The PDK used here is ASAP7 with modified .lib files: the timing, capacitance and power values were changed, while the .lef, .gds and wire RC files are unchanged. All results below are for the modified .lib, and differ from what the original PDK gives.

$ cat src/rtl/ntt_pkg.sv
// Shared INTT datapath types: coefficient width, modulus, and the
// stage register layout used by the add/sub recombiner.
package ntt_pkg;

    localparam int DATA_WIDTH = 12;
    localparam int Q          = 3329;
    localparam int TAG_WIDTH  = 8;

    typedef logic [DATA_WIDTH-1:0] coef_t;

    typedef struct packed {
        coef_t [1:0]          data;
        logic                 halve;
        logic [TAG_WIDTH-1:0] tag;
    } recover_pair_t;

endpackage

$ cat src/rtl/mod_half.sv
// Conditional modular halving: y = x/2 mod Q when halve=1 (x in [0,Q), Q odd), else y = x.
// Latency: combinational.
// Backpressure: none, pure function of its inputs.
module mod_half #(
    parameter int W = 12,
    parameter int Q = 3329
) (
    input  logic [W-1:0] x,
    input  logic         halve,
    output logic [W-1:0] y
);

    localparam logic [W:0] QW = (W+1)'(Q);

    logic [W:0] sum;

    // Odd x: x+Q is even, and its half is congruent to x/2 mod Q.
    assign sum = {1'b0, x} + QW;

    always_comb begin
        y = x;
        if (halve) begin
            y = x[0] ? sum[W:1] : {1'b0, x[W-1:1]};
        end
    end

endmodule

$ cat src/rtl/add_sub_recover.sv
// INTT butterfly recombiner: out0 = (a+b)[/2] mod Q, out1 = (a-b)[/2] mod Q, tag carried along.
// Latency: 2 cycles from input transfer to out_valid; 1 pair/cycle throughput.
// Backpressure: bubble-collapsing valid/ready, in_ready combinational from out_ready, holds 2 pairs.
module add_sub_recover #(
    parameter int DATA_WIDTH = ntt_pkg::DATA_WIDTH,
    parameter int Q          = ntt_pkg::Q,
    parameter int TAG_WIDTH  = ntt_pkg::TAG_WIDTH
) (
    input  logic                       clk,
    input  logic                       rst_n,
    input  logic                       in_valid,
    output logic                       in_ready,
    input  logic [1:0][DATA_WIDTH-1:0] in_data,
    input  logic                       in_halve,
    input  logic [TAG_WIDTH-1:0]       in_tag,
    output logic                       out_valid,
    input  logic                       out_ready,
    output logic [1:0][DATA_WIDTH-1:0] out_data,
    output logic [TAG_WIDTH-1:0]       out_tag,
    output logic                       range_err
);

    import ntt_pkg::*;

    localparam logic [DATA_WIDTH:0] QW = (DATA_WIDTH+1)'(Q);

    logic                       v1;
    logic                       v2;
    recover_pair_t              st1;
    recover_pair_t              nxt1;
    logic [1:0][DATA_WIDTH-1:0] d2;
    logic [TAG_WIDTH-1:0]       t2;
    logic [1:0][DATA_WIDTH-1:0] half_y;

    logic                       load1;
    logic                       load2;
    logic                       in_fire;
    logic                       bad_operand;

    logic [DATA_WIDTH:0]        a_ext;
    logic [DATA_WIDTH:0]        b_ext;
    logic [DATA_WIDTH:0]        s;
    logic [DATA_WIDTH:0]        d;
    logic [DATA_WIDTH:0]        s1;
    logic [DATA_WIDTH:0]        d1;

    assign load2    = !v2 || out_ready;
    assign load1    = !v1 || load2;
    assign in_ready = load1;
    assign in_fire  = in_valid && in_ready;

    assign a_ext = {1'b0, in_data[0]};
    assign b_ext = {1'b0, in_data[1]};
    assign s     = a_ext + b_ext;
    assign d     = a_ext - b_ext;

    // Top bit of d is the sign of a-b for in-range operands.
    always_comb begin
        s1 = (s >= QW) ? (s - QW) : s;
        d1 = d[DATA_WIDTH] ? (d + QW) : d;
        nxt1         = '0;
        nxt1.data[0] = s1[DATA_WIDTH-1:0];
        nxt1.data[1] = d1[DATA_WIDTH-1:0];
        nxt1.halve   = in_halve;
        nxt1.tag     = in_tag;
    end

    assign bad_operand = (a_ext >= QW) || (b_ext >= QW);

    for (genvar i = 0; i < 2; i++) begin : g_half
        mod_half #(
            .W (DATA_WIDTH),
            .Q (Q)
        ) u_mod_half (
            .x     (st1.data[i]),
            .halve (st1.halve),
            .y     (half_y[i])
        );
    end

    always_ff @(posedge clk) begin
        if (!rst_n) begin
            v1        <= 1'b0;
            v2        <= 1'b0;
            st1       <= '0;
            d2        <= '0;
            t2        <= '0;
            range_err <= 1'b0;
        end else begin
            if (load1) begin
                v1 <= in_valid;
                if (in_valid) begin
                    st1 <= nxt1;
                end
            end
            if (load2) begin
                v2 <= v1;
                if (v1) begin
                    d2 <= half_y;
                    t2 <= st1.tag;
                end
            end
            if (in_fire && bad_operand) begin
                range_err <= 1'b1;
            end
        end
    end

    assign out_valid = v2;
    assign out_data  = d2;
    assign out_tag   = t2;

endmodule

$ cat config.mk
export PLATFORM = asap7
export DESIGN_NAME = add_sub_recover
export DESIGN_NICKNAME = d
export VERILOG_FILES = /design/src/rtl/ntt_pkg.sv /design/src/rtl/mod_half.sv /design/src/rtl/add_sub_recover.sv
export SDC_FILE = /design/constraint.sdc
export NUM_CORES = 1
export LEC_CHECK = 0
export ABC_AREA = 1
export BC_NLDM_LIB_FILES = /design/modified/asap7sc7p5t_AO_RVT_FF_nldm_211120.lib /design/modified/asap7sc7p5t_INVBUF_RVT_FF_nldm_220122.lib /design/modified/asap7sc7p5t_OA_RVT_FF_nldm_211120.lib /design/modified/asap7sc7p5t_SIMPLE_RVT_FF_nldm_211120.lib /design/modified/asap7sc7p5t_SEQ_RVT_FF_nldm_220123.lib
export BUFFER_PORTS_ARGS = -buffer_cell BUFx2_ASAP7_75t_R
export CAP_MARGIN = 25
export CORE_AREA = 2.5 2.5 16.7 16.9
export CORNER = BC
export CTS_BUF_LIST = BUFx4_ASAP7_75t_R BUFx8_ASAP7_75t_R BUFx16f_ASAP7_75t_R
export CTS_CLUSTER_DIAMETER = 5
export DETAILED_ROUTE_END_ITERATION = 16
export DIE_AREA = 0 0 19.2 19.4
export PLACE_DENSITY = 0.58
export SLEW_MARGIN = 25
export SYNTH_ARGS = -nofsm -noshare
export SYNTH_HDL_FRONTEND = slang
export SYNTH_SLANG_ARGS = --single-unit
export TNS_END_PERCENT = 10
$ cat constraint.sdc
# times in ps, capacitances in fF
create_clock -name clk -period 1090 [get_ports clk]
set_clock_uncertainty 5 [all_clocks]
set_input_delay 218 -clock clk [delete_from_list [all_inputs] [get_ports clk]]
set_output_delay 218 -clock clk [all_outputs]
set_load 0.5 [all_outputs]
$ cat asap7_excerpts/config.mk
# Excerpt of asap7/config.mk
# A value set with ?= is a default, which the design's own settings replace.
export DONT_USE_CELLS          = *x1p*_ASAP7* *xp*_ASAP7*
export DONT_USE_CELLS          += SDF* ICG*
export MIN_ROUTING_LAYER       ?= M2
export MIN_CLK_ROUTING_LAYER   ?= M4
export MAX_ROUTING_LAYER       ?= M7
$ cat asap7_excerpts/tech.lef
# Excerpt of asap7/lef/asap7_tech_1x_201209.lef
LAYER M1
  TYPE ROUTING ;
  DIRECTION VERTICAL ;
  PITCH 0.036 ;
  WIDTH 0.018 ;
END M1
LAYER M2
  TYPE ROUTING ;
  DIRECTION HORIZONTAL ;
  WIDTH 0.018 ;
  PITCH 0.045 0.036 ;
END M2
LAYER M3
  TYPE ROUTING ;
  DIRECTION VERTICAL ;
  PITCH 0.036 ;
  WIDTH 0.018 ;
END M3
LAYER M4
  TYPE ROUTING ;
  DIRECTION HORIZONTAL ;
  PITCH 0.048 ;
  WIDTH 0.024 ;
END M4
LAYER M5
  TYPE ROUTING ;
  DIRECTION VERTICAL ;
  PITCH 0.048 ;
  WIDTH 0.024 ;
END M5
LAYER M6
  TYPE ROUTING ;
  DIRECTION HORIZONTAL ;
  PITCH 0.064 ;
  WIDTH 0.032 ;
END M6
LAYER M7
  TYPE ROUTING ;
  DIRECTION VERTICAL ;
  PITCH 0.064 ;
  WIDTH 0.032 ;
  TYPE ROUTING ;
  DIRECTION VERTICAL ;
END M7
# Excerpt of asap7/lef/asap7sc7p5t_28_R_1x_220121a.lef
SITE asap7sc7p5t
  CLASS CORE ;
  SIZE 0.054 BY 0.270 ;
END asap7sc7p5t
$ cat asap7_excerpts/setRC.tcl
# Excerpt of asap7/setRC.tcl
# kohm/um and fF/um, for estimates until the routed wires are extracted.
set_layer_rc -layer M2 -resistance 4.62311E-02 -capacitance 1.84542E-01
set_layer_rc -layer M3 -resistance 3.63251E-02 -capacitance 1.53955E-01
set_layer_rc -layer M4 -resistance 2.03083E-02 -capacitance 1.89434E-01
set_layer_rc -layer M5 -resistance 1.93005E-02 -capacitance 1.71593E-01
set_layer_rc -layer M6 -resistance 1.18619E-02 -capacitance 1.76146E-01
set_layer_rc -layer M7 -resistance 1.25311E-02 -capacitance 1.47030E-01
set_wire_rc -signal -resistance 3.23151E-02 -capacitance 1.73323E-01
set_wire_rc -clock -resistance 5.13971E-02 -capacitance 1.44549E-01
$ cat asap7_excerpts/modified/cells.lib
/* Modified .lib (not the original ASAP7 values) */
/* Excerpt of the modified library that the flow read. Cells: for some kinds of gate, the type with
   the most instances after synthesis of run 1. It also covers part of the worst setup path after
   layout of run 1. Delay tables are given for some arcs of that path, cut to the rows and columns
   near its slews and loads. Where several tables fit an arc's edges, the slowest sets its delay;
   tables that set no delay on this path are left out. Further tables are examples, with their first
   few index points only. Units and nominal conditions, the same in each file, are given once. Other
   cells, attributes and tables are omitted. */
/* /design/modified/asap7sc7p5t_AO_RVT_FF_nldm_211120.lib (modified) */
library (asap7sc7p5t_AO_RVT_FF_nldm_211120) {
  delay_model : table_lookup;
  capacitive_load_unit (1,ff);
  leakage_power_unit : "1pW";
  time_unit : "1ps";
  voltage_unit : "1V";
  nom_voltage : 0.77;
  lu_table_template (delay_template_7x7_x1) {
    variable_1 : input_net_transition;
    variable_2 : total_output_net_capacitance;
  }
  power_lut_template (power_template_7x7_x1) {
    variable_1 : input_transition_time;
    variable_2 : total_output_net_capacitance;
  }
  cell (AOI21x1_ASAP7_75t_R) {
    area : 0.11664;
    leakage_power () {
      value : 68.6737;
    }
    pin (Y) {
      direction : output;
      function : "(!A1 * !B) + (!A2 * !B)";
      max_capacitance : 23.04;
      timing () {
        related_pin : "A1";
        timing_sense : negative_unate;
        timing_type : combinational;
        cell_fall (delay_template_7x7_x1) {
          index_1 ("40, 80");
          index_2 ("11.52, 23.04");
          values ( \
            "40.6729, 64.8168", \
            "52.2174, 77.9823" \
          );
        }
      }
      internal_power () {
        related_pin : "B";
        when : "(!A1 * !A2)";
        rise_power (power_template_7x7_x1) {
          index_1 ("5, 10");
          index_2 ("0.36, 0.72, 1.44");
          values ( \
            "0.328048, 0.332878, 0.337898", \
            "0.322527, 0.325207, 0.329934" \
          );
        }
      }
    }
    pin (A1) {
      direction : input;
      capacitance : 0.979434;
    }
    pin (A2) {
      direction : input;
      capacitance : 0.860918;
    }
    pin (B) {
      direction : input;
      capacitance : 0.98088;
    }
  }
}
/* /design/modified/asap7sc7p5t_INVBUF_RVT_FF_nldm_220122.lib (modified) */
library (asap7sc7p5t_INVBUF_RVT_FF_nldm_211120) {
  lu_table_template (delay_template_7x7_x1) {
    variable_1 : input_net_transition;
    variable_2 : total_output_net_capacitance;
  }
  cell (BUFx2_ASAP7_75t_R) {
    area : 0.0729;
    leakage_power () {
      value : 49.5778;
    }
    pin (Y) {
      direction : output;
      function : "A";
      max_capacitance : 92.16;
      timing () {
        related_pin : "A";
        timing_sense : positive_unate;
        timing_type : combinational;
        cell_fall (delay_template_7x7_x1) {
          index_1 ("5, 10");
          index_2 ("1.44, 2.88, 5.76");
          values ( \
            "11.9216, 13.8889, 17.2847", \
            "13.3794, 15.3481, 18.7179" \
          );
        }
      }
    }
    pin (A) {
      direction : input;
      capacitance : 0.421241;
    }
  }
  cell (INVx1_ASAP7_75t_R) {
    area : 0.04374;
    leakage_power () {
      value : 22.8313;
    }
    pin (Y) {
      direction : output;
      function : "!A";
      max_capacitance : 46.08;
      timing () {
        related_pin : "A";
        timing_sense : negative_unate;
        timing_type : combinational;
        cell_rise (delay_template_7x7_x1) {
          index_1 ("40, 80");
          index_2 ("1.44, 2.88, 5.76, 11.52");
          values ( \
            "21.8484, 30.4458, 43.4642, 65.1506", \
            "29.5221, 40.9826, 58.5087, 84.7648" \
          );
        }
      }
    }
    pin (A) {
      direction : input;
      capacitance : 0.642693;
    }
  }
}
/* /design/modified/asap7sc7p5t_OA_RVT_FF_nldm_211120.lib (modified) */
library (asap7sc7p5t_OA_RVT_FF_nldm_211120) {
  lu_table_template (delay_template_7x7_x1) {
    variable_1 : input_net_transition;
    variable_2 : total_output_net_capacitance;
  }
  cell (OA21x2_ASAP7_75t_R) {
    area : 0.10206;
    leakage_power () {
      value : 82.8751;
    }
    pin (Y) {
      direction : output;
      function : "(A1 * B) + (A2 * B)";
      max_capacitance : 92.16;
      timing () {
        related_pin : "A1";
        timing_sense : positive_unate;
        timing_type : combinational;
        cell_rise (delay_template_7x7_x1) {
          index_1 ("5, 10");
          index_2 ("1.44, 2.88, 5.76");
          values ( \
            "18.4627, 21.45, 26.5668", \
            "20.1879, 23.1758, 28.2887" \
          );
        }
      }
    }
    pin (A1) {
      direction : input;
      capacitance : 0.550338;
    }
    pin (A2) {
      direction : input;
      capacitance : 0.577156;
    }
    pin (B) {
      direction : input;
      capacitance : 0.566326;
    }
  }
}
/* /design/modified/asap7sc7p5t_SIMPLE_RVT_FF_nldm_211120.lib (modified) */
library (asap7sc7p5t_SIMPLE_RVT_FF_nldm_250407) {
  lu_table_template (delay_template_7x7) {
    variable_1 : input_net_transition;
    variable_2 : total_output_net_capacitance;
  }
  power_lut_template (power_template_7x7) {
    variable_1 : input_transition_time;
    variable_2 : total_output_net_capacitance;
  }
  cell (AND2x2_ASAP7_75t_R) {
    area : 0.08748;
    cell_leakage_power : 53.9198;
    leakage_power () {
      value : 53.9198;
    }
    pin (Y) {
      direction : output;
      function : "(A * B)";
      max_capacitance : 92.16;
      timing () {
        related_pin : "A";
        timing_sense : positive_unate;
        timing_type : combinational;
        cell_fall (delay_template_7x7) {
          index_1 ("10, 20");
          index_2 ("1.44, 2.88, 5.76");
          values ( \
            "25.2294, 28.6815, 34.5564", \
            "30.318, 33.7718, 39.653" \
          );
        }
      }
    }
    pin (A) {
      direction : input;
      capacitance : 0.52594;
    }
    pin (B) {
      direction : input;
      capacitance : 0.53662;
    }
  }
  cell (FAx1_ASAP7_75t_R) {
    area : 0.20412;
    cell_leakage_power : 152.702;
    leakage_power () {
      value : 152.702;
    }
    pin (CON) {
      direction : output;
      function : "(!A * !B) + (!A * !CI) + (!B * !CI)";
      max_capacitance : 46.08;
    }
    pin (SN) {
      direction : output;
      function : "(A * B * !CI) + (A * !B * CI) + (!A * B * CI) + (!A * !B * !CI)";
      max_capacitance : 46.08;
      timing () {
        related_pin : "CON";
        timing_sense : negative_unate;
        timing_type : combinational_fall;
        when : "(A * B * !CI)";
        cell_fall (delay_template_7x7) {
          index_1 ("40, 80");
          index_2 ("0.72, 1.44");
          values ( \
            "23.9233, 30.8533", \
            "29.7875, 38.983" \
          );
        }
      }
    }
    pin (A) {
      direction : input;
      capacitance : 1.75722;
    }
    pin (B) {
      direction : input;
      capacitance : 1.9281;
    }
    pin (CI) {
      direction : input;
      capacitance : 1.42011;
    }
  }
  cell (NAND2x1_ASAP7_75t_R) {
    area : 0.08748;
    cell_leakage_power : 42.3532;
    leakage_power () {
      value : 42.3532;
    }
    pin (Y) {
      direction : output;
      function : "(!A) + (!B)";
      max_capacitance : 46.08;
    }
    pin (A) {
      direction : input;
      capacitance : 1.04661;
    }
    pin (B) {
      direction : input;
      capacitance : 1.04813;
    }
  }
  cell (NAND2x2_ASAP7_75t_R) {
    area : 0.1458;
    pin (Y) {
      direction : output;
      function : "(!A) + (!B)";
      max_capacitance : 92.16;
      timing () {
        related_pin : "B";
        timing_sense : negative_unate;
        timing_type : combinational;
        cell_rise (delay_template_7x7) {
          index_1 ("5, 10, 20, 40");
          index_2 ("1.44, 2.88, 5.76, 11.52");
          values ( \
            "9.51383, 12.6637, 18.6497, 30.2517", \
            "11.8845, 15.0629, 21.0772, 32.7567", \
            "15.2554, 19.4472, 26.127, 37.845", \
            "20.2061, 25.6545, 34.4224, 48.1568" \
          );
        }
      }
    }
    pin (A) {
      direction : input;
      capacitance : 2.03612;
    }
    pin (B) {
      direction : input;
      capacitance : 2.15511;
    }
  }
  cell (NOR2x1_ASAP7_75t_R) {
    area : 0.08748;
    cell_leakage_power : 28.8999;
    leakage_power () {
      value : 28.8999;
    }
    pin (Y) {
      direction : output;
      function : "(!A * !B)";
      max_capacitance : 46.08;
    }
    pin (A) {
      direction : input;
      capacitance : 0.795291;
    }
    pin (B) {
      direction : input;
      capacitance : 0.806059;
    }
  }
  cell (NOR2x2_ASAP7_75t_R) {
    area : 0.1458;
    pin (Y) {
      direction : output;
      function : "(!A * !B)";
      max_capacitance : 92.16;
      timing () {
        related_pin : "B";
        timing_sense : negative_unate;
        timing_type : combinational;
        cell_fall (delay_template_7x7) {
          index_1 ("20, 40, 80");
          index_2 ("1.44, 2.88, 5.76");
          values ( \
            "10.722, 13.8636, 18.8962", \
            "13.4963, 17.5801, 24.1595", \
            "17.1869, 22.5516, 31.2276" \
          );
        }
      }
    }
    pin (A) {
      direction : input;
      capacitance : 1.53907;
    }
    pin (B) {
      direction : input;
      capacitance : 1.6254;
    }
  }
  cell (OR4x1_ASAP7_75t_R) {
    area : 0.10206;
    cell_leakage_power : 52.5834;
    leakage_power () {
      value : 52.5834;
    }
    pin (Y) {
      direction : output;
      function : "(A) + (B) + (C) + (D)";
      max_capacitance : 46.08;
      timing () {
        related_pin : "A";
        timing_sense : positive_unate;
        timing_type : combinational;
        cell_rise (delay_template_7x7) {
          index_1 ("5, 10, 20");
          index_2 ("0.72, 1.44");
          values ( \
            "16.4126, 19.8014", \
            "18.7577, 22.1506", \
            "21.9903, 25.4508" \
          );
        }
      }
    }
    pin (A) {
      direction : input;
      capacitance : 0.525544;
    }
    pin (B) {
      direction : input;
      capacitance : 0.490916;
    }
    pin (C) {
      direction : input;
      capacitance : 0.489867;
    }
    pin (D) {
      direction : input;
      capacitance : 0.504354;
    }
  }
  cell (XOR2x2_ASAP7_75t_R) {
    area : 0.16038;
    cell_leakage_power : 137.216;
    leakage_power () {
      value : 137.216;
    }
    pin (Y) {
      direction : output;
      function : "(A * !B) + (!A * B)";
      max_capacitance : 92.16;
      timing () {
        related_pin : "A";
        timing_sense : non_unate;
        timing_type : combinational;
        cell_rise (delay_template_7x7) {
          index_1 ("5, 10");
          index_2 ("1.44, 2.88, 5.76");
          values ( \
            "20.8891, 23.227, 27.2067", \
            "22.216, 24.5576, 28.5365" \
          );
        }
      }
      internal_power () {
        related_pin : "B";
        rise_power (power_template_7x7) {
          index_1 ("5, 10");
          index_2 ("1.44, 2.88");
          values ( \
            "0.91889, 0.928487", \
            "0.910189, 0.921725" \
          );
        }
      }
    }
    pin (A) {
      direction : input;
      capacitance : 0.906202;
    }
    pin (B) {
      direction : input;
      capacitance : 0.984383;
    }
  }
}
/* /design/modified/asap7sc7p5t_SEQ_RVT_FF_nldm_220123.lib (modified) */
library (asap7sc7p5t_SEQ_RVT_FF_nldm_220123) {
  lu_table_template (delay_template_7x7) {
    variable_1 : input_net_transition;
    variable_2 : total_output_net_capacitance;
  }
  power_lut_template (passive_power_template_7x1) {
    variable_1 : input_transition_time;
  }
  cell (DFFHQNx1_ASAP7_75t_R) {
    area : 0.2916;
    leakage_power () {
      value : 78.363;
    }
    pin (QN) {
      direction : output;
      function : "IQN";
      max_capacitance : 46.08;
      timing () {
        related_pin : "CLK";
        timing_sense : non_unate;
        timing_type : rising_edge;
        cell_rise (delay_template_7x7) {
          index_1 ("5, 10, 20");
          index_2 ("0.72, 1.44");
          values ( \
            "47.5944, 52.2915", \
            "49.8122, 54.4532", \
            "53.4273, 58.1272" \
          );
        }
      }
    }
    pin (CLK) {
      direction : input;
      capacitance : 0.375847;
      internal_power () {
        when : "(!D * !QN)";
        fall_power (passive_power_template_7x1) {
          index_1 ("5, 10");
          values ( \
            "0.832129, 0.825412" \
          );
        }
      }
    }
    pin (D) {
      direction : input;
      capacitance : 0.447372;
    }
    ff (IQN,IQNN) {
      clocked_on : "CLK";
      next_state : "!D";
    }
  }
}
(results with the modified .lib)
== Word-level counts from Yosys, hierarchy flattened ==
Index checks and enable logic that the tools add are counted.

* Logic and storage cells: 34
* Flip-flop bits (word level): 68
* Input port bits: 37
* RAM bits: 0
* Memory bits (read-only): 0
* Output and inout bits: 35
* Bits in latches: 0
* Memories kept: 0

* Add/sub/neg operators: 6
* Bitwise logic cells: 0
* Reductions and logical operators: 9
* Shifts and indexed selects: 0
* Divide/modulo/power cells: 0
* Mux-type cells: 6
* Magnitude comparators: 3
* $mul: 0
* Equal/unequal tests: 0

{| class="wikitable"
|+ Operator list
! cell !! count
|-
| 12-bit 2-to-1 mux || 6
|-
| 12-bit by 12-bit adder with 13-bit output, second input constant || 2
|-
| 12-bit greater-or-equal comparator, second input constant || 2
|-
| 12-bit by 12-bit adder with 13-bit output || 1
|-
| 13-bit by 12-bit greater-or-equal comparator with 1-bit output, second input constant || 1
|-
| 12-bit by 12-bit subtractor with 13-bit output || 1
|-
| 12-bit adder, second input constant || 1
|-
| 12-bit subtractor, second input constant || 1
|-
| 2-bit AND reduction || 2
|-
| 1-bit logical OR || 3
|-
| 1-bit logical AND || 2
|-
| 1-bit logical NOT || 2
|}

== Depth between registers and ports, before layout ==
Gate-level depths: netlist of run 1.

* Word-level depth: 5
* Gate-level depth with buffers: 17
* Mapped depth without buffers: 16

== Modules after synthesis ==
A second synthesis of run 1 with hierarchy kept.

* Cells, all modules: 765
* Area total of the unflattened synthesis: 87.349 µm²

{| class="wikitable"
|+ Modules (own cells, without submodules)
! module !! times used !! cells an instance !! area each (µm²)
|-
| add_sub_recover || 1 || 625 || 72.915
|-
| mod_half || 2 || 70 || 7.217
|}

== Worst setup path before layout of run 1 ==
No wires, ideal clock.

* Path type: input to register
* From: input in_data[0] (netlist bit)
* To: register st1[13] (netlist bit)
* Library setup time: 21.7 ps
* Data required time: 1063.3 ps
* Buffers on the path: 1
* Path slack: 514.9 ps
* Arrival: 548.4 ps
* Stages: 16
* Cells stage by stage: BUFx6f AND2x2 FAx1 INVx1 NOR2x2 INVx2 NOR2x2 INVx2 NOR2x2 NAND2x2 NOR2x2 AOI21x1 AOI21x1 INVx5 AOI21x1 AOI21x1

* Cells in the longest elaborated chain, start to end: 3
* Elaborated cells between the ends (all ways): 4
* Those cells by class: add/sub (2); order compare (1); mux (1)

{| class="wikitable"
|+ Ends and longest elaborated chain
! element !! RTL line !! RTL
|-
| from (decl) || add_sub_recover.sv:13 || <nowiki>input logic [1:0][DATA_WIDTH-1:0] in_data,</nowiki>
|-
| 12-bit by 12-bit adder with 13-bit output * || add_sub_recover.sv:54 || <nowiki>assign s = a_ext + b_ext;</nowiki>
|-
| 12-bit subtractor or 13-bit by 12-bit greater-or-equal comparator with 1-bit output (tied branches) || add_sub_recover.sv:59 || <nowiki>s1 = (s >= QW) ? (s - QW) : s;</nowiki>
|-
| 12-bit 2-to-1 mux * || add_sub_recover.sv:59 ||
|-
| to (signal assigned) || add_sub_recover.sv:93 || <nowiki>st1 <= nxt1;</nowiki>
|-
| to (decl) || add_sub_recover.sv:29 || <nowiki>recover_pair_t st1;</nowiki>
|}

Every way passes the cells marked *; elsewhere a longest branch is shown, timed or not.
A chain may end at the register's enable or synchronous reset.

== Final worst setup path of run 1 ==
Ends and elaborated chain as after synthesis.

== The excerpt's cells in the synthesized netlist of run 1 ==
{| class="wikitable"
|+ Cells by type
! library cell !! count !! total area (µm²)
|-
| INVx1 || 112 || 4.899
|-
| NOR2x1 || 78 || 6.823
|-
| AOI21x1 || 75 || 8.748
|-
| DFFHQNx1 || 68 || 19.829
|-
| XOR2x2 || 46 || 7.377
|-
| OA21x2 || 39 || 3.980
|-
| NAND2x1 || 37 || 3.237
|-
| BUFx2 || 30 || 2.187
|-
| AND2x2 || 8 || 0.700
|-
| NOR2x2 || 4 || 0.583
|-
| OR4x1 || 3 || 0.306
|-
| FAx1 || 2 || 0.408
|-
| NAND2x2 || 1 || 0.146
|-
| types not in the excerpt (20) || 173 || 19.435
|-
| total || 676 || 78.659
|}

== Cell delays on the worst setup path of the routed design of run 1 ==
Loads are pin plus wire capacitance. Wire resistance can move a delay away from a plain table lookup.

* Path type: input to register
* Arrival at the input port: 218.0 ps

{| class="wikitable"
|+ Arcs
! library cell !! timing arc !! edge in and out !! input wire delay (ps) !! input transition (ps) !! fanout !! load (fF) !! cell delay (ps)
|-
| BUFx2 || A->Y || fall->fall || 0.0 || 0.1 || 6 || 5.22 || 14.9
|-
| AND2x2 || A->Y || fall->fall || 0.5 || 15.3 || 1 || 1.57 || 28.2
|-
| FAx1 || CI->CON || fall->rise || 0.2 || 11.8 || 2 || 1.83 || 37.0
|-
| FAx1 || CON->SN || rise->fall || 0.0 || 63.7 || 1 || 0.87 || 29.1
|-
| INVx1 || A->Y || fall->rise || 0.1 || 40.3 || 2 || 3.07 || 31.3
|-
| NOR2x2 || A->Y || rise->fall || 0.3 || 39.5 || 2 || 2.32 || 18.6
|-
| INVx2 || A->Y || fall->rise || 0.2 || 20.1 || 2 || 2.87 || 15.9
|-
| NOR2x2 || A->Y || rise->fall || 0.3 || 19.3 || 3 || 3.85 || 16.8
|-
| INVx2 || A->Y || fall->rise || 0.4 || 19.6 || 2 || 2.67 || 15.1
|-
| NOR2x2 || A->Y || rise->fall || 0.2 || 18.4 || 2 || 3.40 || 15.9
|-
| NAND2x2 || B->Y || fall->rise || 0.2 || 18.0 || 2 || 2.91 || 18.6
|-
| NOR2x2 || B->Y || rise->fall || 0.2 || 21.7 || 3 || 3.17 || 14.6
|-
| AOI21x1 || A2->Y || fall->rise || 0.3 || 16.7 || 6 || 5.55 || 23.7
|-
| AOI21x1 || A1->Y || rise->fall || 0.2 || 40.1 || 9 || 11.84 || 40.4
|-
| INVx5 || A->Y || fall->rise || 2.0 || 66.1 || 6 || 5.91 || 23.9
|-
| AOI21x1 || A2->Y || rise->fall || 0.5 || 30.0 || 1 || 0.99 || 10.4
|-
| AOI21x1 || A2->Y || fall->rise || 0.1 || 33.7 || 1 || 0.49 || 12.1
|}

* Arrival: 590.2 ps
* Data required time: 1110.5 ps
* Path slack: 520.4 ps

(results with the modified .lib)
==> impl_metrics.toml, run 1 <==
[synthesis]
postSynthAreaPerCell_um2 = 0.1164
ys_seq_area_share_pct = 25.21
netlist_top_cells_count = "INVx1, NOR2x1, AOI21x1"
synthXorXnorAreaFrac_pct = 12.23
synthArstFlopShare_pct = 0
synth_cells = 676
synth_comb_area_leader = "compound AO/OA/AOI/OAI gates"
ys.flop_type = "DFFHQNx1"
synthTopCellsByArea = "DFFHQNx1, AOI21x1, XOR2x2"
yosys.area_share.simple_pct = 16.48
synth_fp_nets = 715
yosysWarnings = 1
synthMostInstantiatedCell = "INVx1"
synth-compound-area-share_pct = 35.42
yosysUniqueCellTypes = 33
synth_top_area_share_pct = 25.21
syn_area_um2 = 78.66
synth_area_leader_cell = "DFFHQNx1"
ys_ff_latch = 68
synthAdderAreaFrac_pct = 0.8526

[critical_path]
cp-start-kind = "input pin"
endpoint_kind = "register"
rr_worst_depth = 8
r2r-start = "out_valid$_SDFFE_PN0P_"
reg2reg_slack_ps = 701
critPathMaxFanout = 9
crit_slowest_cell = "FAx1"
critPathTopFamily = "simple AND/OR/NAND/NOR gates"
critPathKind = "in -> reg"
required_ps = 1111
path_buf_inv = 5
cp_cell_sequence = "BUFx2 > AND2x2 > FAx1 > INVx1 > NOR2x2 > INVx2 > NOR2x2 > INVx2 > NOR2x2 > NAND2x2 > NOR2x2 > AOI21x1 > AOI21x1 > INVx5 > AOI21x1 > AOI21x1"
cp.depth = 16
arrival_ps = 590
slowest_delay_ps = 66
reg2reg_to = "st1[5]$_SDFFE_PN0P_"

[route]
drc_errors = 0
drtPass1Iterations = 4
drt_wl_total_um = 1590
wl_per_cell_um = 1.902
m4_length_um = 106
vias = 5377
wl_m3_um = 746
ant_nets = 0
first_iter_violations = 87
wirelength_m2_um = 677
viasPerCell = 6.432

[global_routing]
grt_pass1_vias = 5085
grt_max_degree = 47
grt_pass1_wl_um = 2559
grt_usage_pct = 5.169
grt-ovfl-total = 0

[timing]
drv_slew = 0
timing.setup.tns_ps = 0
fmax_mhz = 1756
setup_viol = 0
fin_ws_ps = 520.4
fin_crit_ps = 569.6
slew_headroom_pct = 39.44
worstMarginPinSlew_ps = 193.8
timing.final.crit_share_pct = 52.26
hold_violations = 0
rsz0062_at_grt = "no"
hold-worst-slack_ps = 41.56

[placed_design]
dp_slack_ps = 476.1
dpl-instance-area_um2 = 84.55
place_inst = 820
gp_congestion = 0.5391
io_buffer_count = 71
dp_hpwl_um = 1312

[clock_network]
cts_buffers = 9
cts_resized = 0
clk_latency_ps = 39
root_buffer = "BUFx4"
cts_max_level = 3
clockBufferDepth = 2
cts_tree = "done"
cts_sinks = 68
cts_setup_buffers = 0
ctsHoldBuffers = 0
clkSlewWorstSetupHoldPaths_ps = 14

[status]
status = "finished clean"

[die]
coreArea_um2 = 198.6
die-area_um2 = 372.5
die_w_um = 19.20
pin_count = 72
fp-row-count = 52
die_h_um = 19.40
initial_utilization_pct = 39.60

[min_path]
whs_endpoint = "out_tag[2]$_SDFFE_PN0P_"
hold_depth = 1
min_from = "out_tag[2]$_SDFFE_PN0P_"
hold_class = "reg -> reg"

[job]
cap_violations = 0

[final_layout]
stdcell_count = 836
nets = 766
diodes = 0
drive_above_1_share_pct = 31.28
area_growth_pct = 9.972
fin_util_pct = 43.55
nFillCells = 1059
final_area_um2 = 86.50

[power]
total_power_mw = 0.2983
total_leakage_power_nw = 34.81
power_density_nw_per_um2 = 3448
vdd_ir_drop_max_uv = 752.8
cell families (layout without fill, tap and decap cells):
kind of cell | count (synthesis) | after routing
AO/OA/AOI/OAI | 254 | 254
XOR/XNOR | 60 | 60
adder cells (fa/ha/maj) | 4 | 4
buffers and inverters | 150 | 206
flip-flops | 68 | 68
AND/OR/NAND/NOR | 140 | 140
state kept, by name (all words and copies together), names as in the netlist:
register / cells
out_valid: 1
range_err: 1
v1: 1
st1: 33
out_data: 24
out_tag: 8
power by group:
group | internal [mW] | switching (mW) | total (mW)
Sequential | 0.120 | 0.00762 | 0.128
Clock | 0.0324 | 0.0303 | 0.0627
Combinational | 0.0482 | 0.0591 | 0.107
Total | 0.201 | 0.0971 | 0.298
cells in the final DEF, fill, tap and decap left out, types with 2 or more instances in the layout:
master	instances
XOR2x2	46
INVx2	8
DFFHQNx1	68
AND2x2	8
INVx5	2
OR4x1	3
NOR3x1	3
OA211x2	16
OA21x2	39
XNOR2x2	14
INVx4	2
AOI21x1	75
AOI211x1	9
AOI221x1	2
AOI22x1	2
NOR2x2	4
NOR2x1	78
BUFx4	9
BUFx2	71
AO21x1	73
OAI21x1	35
BUFx16f	2
INVx1	111
MAJx2	2
FAx1	2
AND3x1	3
NAND2x1	37
routing by layer:
layer | global-route usage (%) | share of wire [%] | vias up
M1 | - | - | 2285
M2 | 11.90 | 43 | 2886
M3 | 9.918 | 47 | 165
M4 | 1.584 | 6.7 | 41
M5 | 1.739 | 3.8 | 0
M6 | 0 | 0 | 0
M7 | 0 | 0 | -
layout make-up:
cell class | count | area (µm²) | share of cell area, %
Clock inverter | 5 | 0.3937 | 0.4551
Inverter | 118 | 5.307 | 6.135
Timing Repair Buffer | 72 | 5.263 | 6.085
Clock buffer | 11 | 1.560 | 1.803
Tap cell | 104 | 3.033 | 3.506
Sequential cell | 68 | 19.83 | 22.92
Multi-Input combinational cell | 458 | 51.12 | 59.09
worst max path at each step:
stage / start / to / slack (ps)
5_1_grt: in_data[0] / st1[11]$_SDFFE_PN0P_ / 503
3_5_place_dp: in_data[0] / st1[10]$_SDFFE_PN0P_ / 476
6_report: in_data[0] / st1[13]$_SDFFE_PN0P_ / 520
4_1_cts: out_ready / in_ready / 521
2_1_floorplan: in_data[0] / st1[13]$_SDFFE_PN0P_ / 515
3_3_place_gp: in_data[0] / st1[11]$_SDFFE_PN0P_ / 480
No activity file was read; power rests on OpenSTA's default activity.
==> run 2, diff against run 1 <==
ABC_AREA = 0   (was 1)
CORE_AREA = 2.5 2.5 17 17.2   (was 2.5 2.5 16.7 16.9)
DIE_AREA = 0 0 19.5 19.7   (was 0 0 19.2 19.4)
clock period = 551 ps   (was 1090 ps; I/O delays follow)
(results with the modified .lib)
==> run 2 against run 1 <==
  * Sequential power is 100% higher
  * Clock-buffer cell count is 4 higher
  * Largest cell class unchanged
  * Critical path type unchanged
  * Combinational power is 94% higher
  * Clock power is 80% higher
  * Cell area is 2.0% higher
  * Utilization is 0.79 points lower
  * Flip-flop and latch count stayed put
  * Highest routed layer unchanged
  * Critical path depth is 6 lower
==> impl_metrics.toml, run 2 <==
[global_routing]
grt_pass1_wl_um = 2850
grt_max_degree = 64
grt_usage_pct = 5.539
grt_pass1_vias = 5510
grt-ovfl-total = 0

[clock_network]
cts_setup_buffers = 0
ctsHoldBuffers = 0
clockBufferDepth = 2
root_buffer = "BUFx4"
cts_tree = "done"
clkSlewWorstSetupHoldPaths_ps = 12
clk_latency_ps = 38
cts_sinks = 68
cts_resized = 0
cts_buffers = 9
cts_max_level = 3

[synthesis]
synth_cells = 686
synth_top_area_share_pct = 24.16
yosysWarnings = 1
synth_area_leader_cell = "DFFHQNx1"
synthTopCellsByArea = "DFFHQNx1, OA211x2, AO21x1"
ys.flop_type = "DFFHQNx1"
synthMostInstantiatedCell = "INVx1"
synth_fp_nets = 725
ys_seq_area_share_pct = 24.16
netlist_top_cells_count = "INVx1, DFFHQNx1, AO21x1"
yosysUniqueCellTypes = 46
postSynthAreaPerCell_um2 = 0.1196
ys_ff_latch = 68
synthArstFlopShare_pct = 0
syn_area_um2 = 82.07

[timing]
timing.setup.tns_ps = 0
worstMarginPinSlew_ps = 126.8
hold_violations = 0
drv_slew = 0
setup_viol = 0
fmax_mhz = 2028
fin_crit_ps = 493.0
timing.final.crit_share_pct = 89.47
slew_headroom_pct = 60.37
rsz0062_at_grt = "no"
hold-worst-slack_ps = 46.54

[route]
ant_nets = 0
wl_m3_um = 822
drc_errors = 0
m4_length_um = 139
first_iter_violations = 156
drtPass1Iterations = 4
wl_per_cell_um = 2.163
vias = 6051
wirelength_m2_um = 787
viasPerCell = 7.290
drt_wl_total_um = 1795

[power]
total_power_mw = 0.5769
total_leakage_power_nw = 38.37
power_density_nw_per_um2 = 6539
vdd_ir_drop_max_uv = 1486

[die]
die-area_um2 = 384.2
coreArea_um2 = 206.3
pin_count = 72
initial_utilization_pct = 39.78
die_w_um = 19.50
fp-row-count = 53
die_h_um = 19.70

[min_path]
hold_class = "reg -> reg"

[final_layout]
drive_above_1_share_pct = 41.85
final_common_cell = "INVx1"
final-seq-area_um2 = 19.83
multi_input_area_um2 = 54.47
nFillCells = 1080
largest_register_ffs = 33
layout_common_cells = "INVx1, BUFx2, DFFHQNx1, AO21x1, OA211x2"
area_growth_pct = 7.497
nets = 758
diodes = 0
top_register = "st1"

[status]
status = "finished clean"

[critical_path]
critPathKind = "in -> reg"
required_ps = 580
critPathMaxFanout = 9
endpoint_kind = "register"
arrival_ps = 522
cp-start-kind = "input pin"

[placed_design]
dp_hpwl_um = 1429
gp_congestion = 0.5662
io_buffer_count = 71

[job]
cap_violations = 0
-- run 2: cell count changes in the layout (fill, tap and decap cells not counted), sizes merged, moves of 18 or more --
cell	change
AND3	+29
AOI21	-62
INV	-46
AND2	+30
NAND2	+19
OA21	-20
OA211	+43
NOR2	-66
XOR2	-33
OAI21	-27
XNOR2	+18
OR3	+24
-- run 2: worst paths after layout --
kind                             from                   endpoint  slack [ps]  cells past startpoint
max                       in_data[12]       st1[10]$_SDFFE_PN0P_          58                     10
min          out_data[7]$_SDFFE_PN0P_   out_data[7]$_SDFFE_PN0P_          47                      1
max reg2reg       st1[9]$_SDFFE_PN0P_  out_data[10]$_SDFFE_PN0P_         151                      9
min reg2reg  out_data[7]$_SDFFE_PN0P_   out_data[7]$_SDFFE_PN0P_          47                      1
-- run 2: cell families after synthesis --
family	count (synthesis)	synth area share, %
xor gates and xnor gates	45	8.812
DFF	68	24.16
and+or+nand+nor	212	23.97
adders and majority gates	14	2.416
AOI/OAI and AO/OA	216	31.18
buffers and inverters	131	9.469
-- run 2: final cells by class --
type	instances	area share, %
multi-input combinational	487	61.74
timing repair buffer	77	6.462
clock buffer	15	1.983
sequential	68	22.48
inverter	76	3.768
tap	106	3.504
clock inverter	1	0.06610
-- run 2: critical path, stage by stage --
cell,delay (ps)
BUFx2,17
AND2x2,29
FAx1,89
AND2x2,58
AND3x2,33
AND3x2,32
AO31x2,25
AO21x1,34
AND5x1,42
OR4x2,48
-- run 2: metal layers --
| layer | track usage, % | vias up | part of all wire (%) |
|---|---|---|---|
| M7 | 0 | - | 0 |
| M6 | 0 | 0 | 0 |
| M5 | 1.539 | 0 | 2.5 |
| M4 | 1.676 | 36 | 7.7 |
| M3 | 10.54 | 258 | 46 |
| M2 | 13.12 | 3278 | 44 |
| M1 | - | 2479 | - |
-- run 2: per-stage QoR --
| step | utilization, % | instance area, µm² | setup slack [ps] | cells |
|---|---|---|---|---|
| 6_report | 42.76 | 88.22 | 58.02 | 830 |
| 5_1_grt | 42.76 | 88.22 | 44.98 | 830 |
| 4_1_cts | 42.76 | 88.22 | 57.82 | 830 |
| 3_5_place_dp | 41.88 | 86.42 | 5.909 | 814 |
| 3_3_place_gp | 41.88 | 86.42 | 12.17 | 814 |
| 2_1_floorplan | - | 82.07 | 53.31 | 686 |
-- run 2: power breakdown --
part | total, mW | leakage (nW) | switching [mW] | internal, mW
sequential | 0.257 | 5.71 | 0.0161 | 0.241
combinational | 0.208 | 31.9 | 0.104 | 0.104
clock | 0.113 | 0.804 | 0.0485 | 0.0641
total | 0.577 | 38.4 | 0.168 | 0.408
==> run 3, diff against run 2 <==
REMOVE_ABC_BUFFERS = 1   (was default)
(results with the modified .lib)
==> run 3 against run 2 <==
  * Cell area down 0.20%
  * Global-route usage down 0.099 points
  * Hold slack improved by 0.81 ps
  * Critical path depth stayed put
  * Via count rose by 1.2%
  * Setup slack better by 1.5 ps
  * Fmax grew 0.31%
  * Clock-buffer cell count fell by 4
  * Non-clock buffer count up 2
  * Sequential share of layout area barely moved
  * Utilization fell by 0.085 points
  * Clock power fell by 13%
  * Critical path type unchanged
  * Largest power group unchanged
  * Highest routed layer unchanged
==> impl_metrics.toml, run 3 (synthesis gave the netlist of run 2 again) <==
[status]
status = "finished clean"

[power]
total_leakage_power_nw = 38.28
power_density_nw_per_um2 = 6369
total_power_mw = 0.5608
vdd_ir_drop_max_uv = 1755

[critical_path]
arrival_ps = 521
reg2reg_to = "out_data[10]$_SDFFE_PN0P_"
critPathKind = "in -> reg"
cp_cell_sequence = "BUFx2 > AND2x2 > FAx1 > AND2x2 > AND3x2 > AND3x2 > AO31x2 > AO21x1 > AND5x1 > OR4x2"
reg2reg_slack_ps = 155
cp-start-kind = "input pin"
slowest_delay_ps = 88
required_ps = 580
endpoint_kind = "register"
critPathMaxFanout = 9
crit_slowest_cell = "FAx1"
r2r-start = "st1[9]$_SDFFE_PN0P_"
rr_worst_depth = 9

[die]
die_w_um = 19.50
coreArea_um2 = 206.3
die-area_um2 = 384.2
initial_utilization_pct = 39.78
fp-row-count = 53
die_h_um = 19.70
pin_count = 72

[timing]
slew_headroom_pct = 63.77
fin_ws_ps = 59.54
worstMarginPinSlew_ps = 115.9
timing.final.crit_share_pct = 89.19
fin_crit_ps = 491.5
hold-worst-slack_ps = 47.35
timing.setup.tns_ps = 0
drv_slew = 0
setup_viol = 0
fmax_mhz = 2035
hold_violations = 0
rsz0062_at_grt = "no"

[route]
vias = 6124
first_iter_violations = 196
viasPerCell = 7.369
wl_m3_um = 794
drt_wl_total_um = 1771
wl_per_cell_um = 2.131
wirelength_m2_um = 799
ant_nets = 0
m4_length_um = 129
drc_errors = 0
drtPass1Iterations = 4

[min_path]
hold_depth = 1
min_from = "out_data[7]$_SDFFE_PN0P_"
whs_endpoint = "out_data[7]$_SDFFE_PN0P_"
hold_class = "reg -> reg"

[placed_design]
dpl-instance-area_um2 = 86.59
dp_slack_ps = 4.108
place_inst = 816
io_buffer_count = 71
dp_hpwl_um = 1422
gp_congestion = 0.5507

[global_routing]
grt_max_degree = 35
grt_pass1_vias = 5462
grt-ovfl-total = 0
grt_pass1_wl_um = 2790
grt_usage_pct = 5.441

[clock_network]
cts_resized = 0
cts_sinks = 68
clockBufferDepth = 2
cts_setup_buffers = 0
cts_max_level = 3
ctsHoldBuffers = 0
cts_tree = "done"
clkSlewWorstSetupHoldPaths_ps = 12
clk_latency_ps = 38
cts_buffers = 9
root_buffer = "BUFx4"

[job]
cap_violations = 0

[final_layout]
drive_above_1_share_pct = 41.93
top_register = "st1"
nets = 760
fin_util_pct = 42.68
stdcell_count = 831
final_area_um2 = 88.05
diodes = 0
largest_register_ffs = 33
final_common_cell = "INVx1"
layout_common_cells = "INVx1, BUFx2, DFFHQNx1, AO21x1, OA211x2"
area_growth_pct = 7.283
-- run 3: changes by cell type in the layout (fill, tap and decap cells not counted), sizes merged --
cell | before | now
BUF | 92 | 90
INV | 77 | 80
-- run 3: cell type report --
class | count | area, µm²
repair buffers | 79 | 5.876
well taps | 106 | 3.091
fillers | 1040 | 118.3
multi-input cells | 487 | 54.47
inverters | 76 | 3.324
clock inverters | 4 | 0.2624
flip-flops and latches | 68 | 19.83
clock buffers | 11 | 1.196
-- run 3: worst max-delay path by stage --
stage                     slack [ps]   startpoint                   end  depth (start not counted)
after floorplan                   56   in_data[0]  st1[15]$_SDFFE_PN0P_                         11
after global placement            13  in_data[12]  st1[10]$_SDFFE_PN0P_                         10
after detailed placement           4  in_data[12]  st1[10]$_SDFFE_PN0P_                         10
after CTS                         56  in_data[12]  st1[10]$_SDFFE_PN0P_                         10
after global routing              43  in_data[12]  st1[10]$_SDFFE_PN0P_                         10
final                             60  in_data[12]  st1[10]$_SDFFE_PN0P_                         10
-- run 3: routing by layer --
metal	part of all wire [%]	vias to the layer above	GRT usage (%)
M7	0	-	0
M2	45	3333	13.30
M6	0	0	0
M4	7.3	36	1.505
M3	45	272	10.02
M5	2.7	0	1.623
M1	-	2483	-
-- run 3: worst max-delay path, delay by kind of cell --
family,cells,cell delay [ps]
fa+ha+maj,1,88
compound gates,2,60
simple gates,6,242
buf+inv,1,17
-- run 3: power by group --
part           total (mW)  switching [mW]  internal [mW]  leakage, nW
combinational       0.207           0.103          0.104         31.9
clock              0.0978          0.0523         0.0455        0.635
sequential          0.256          0.0156          0.240         5.71
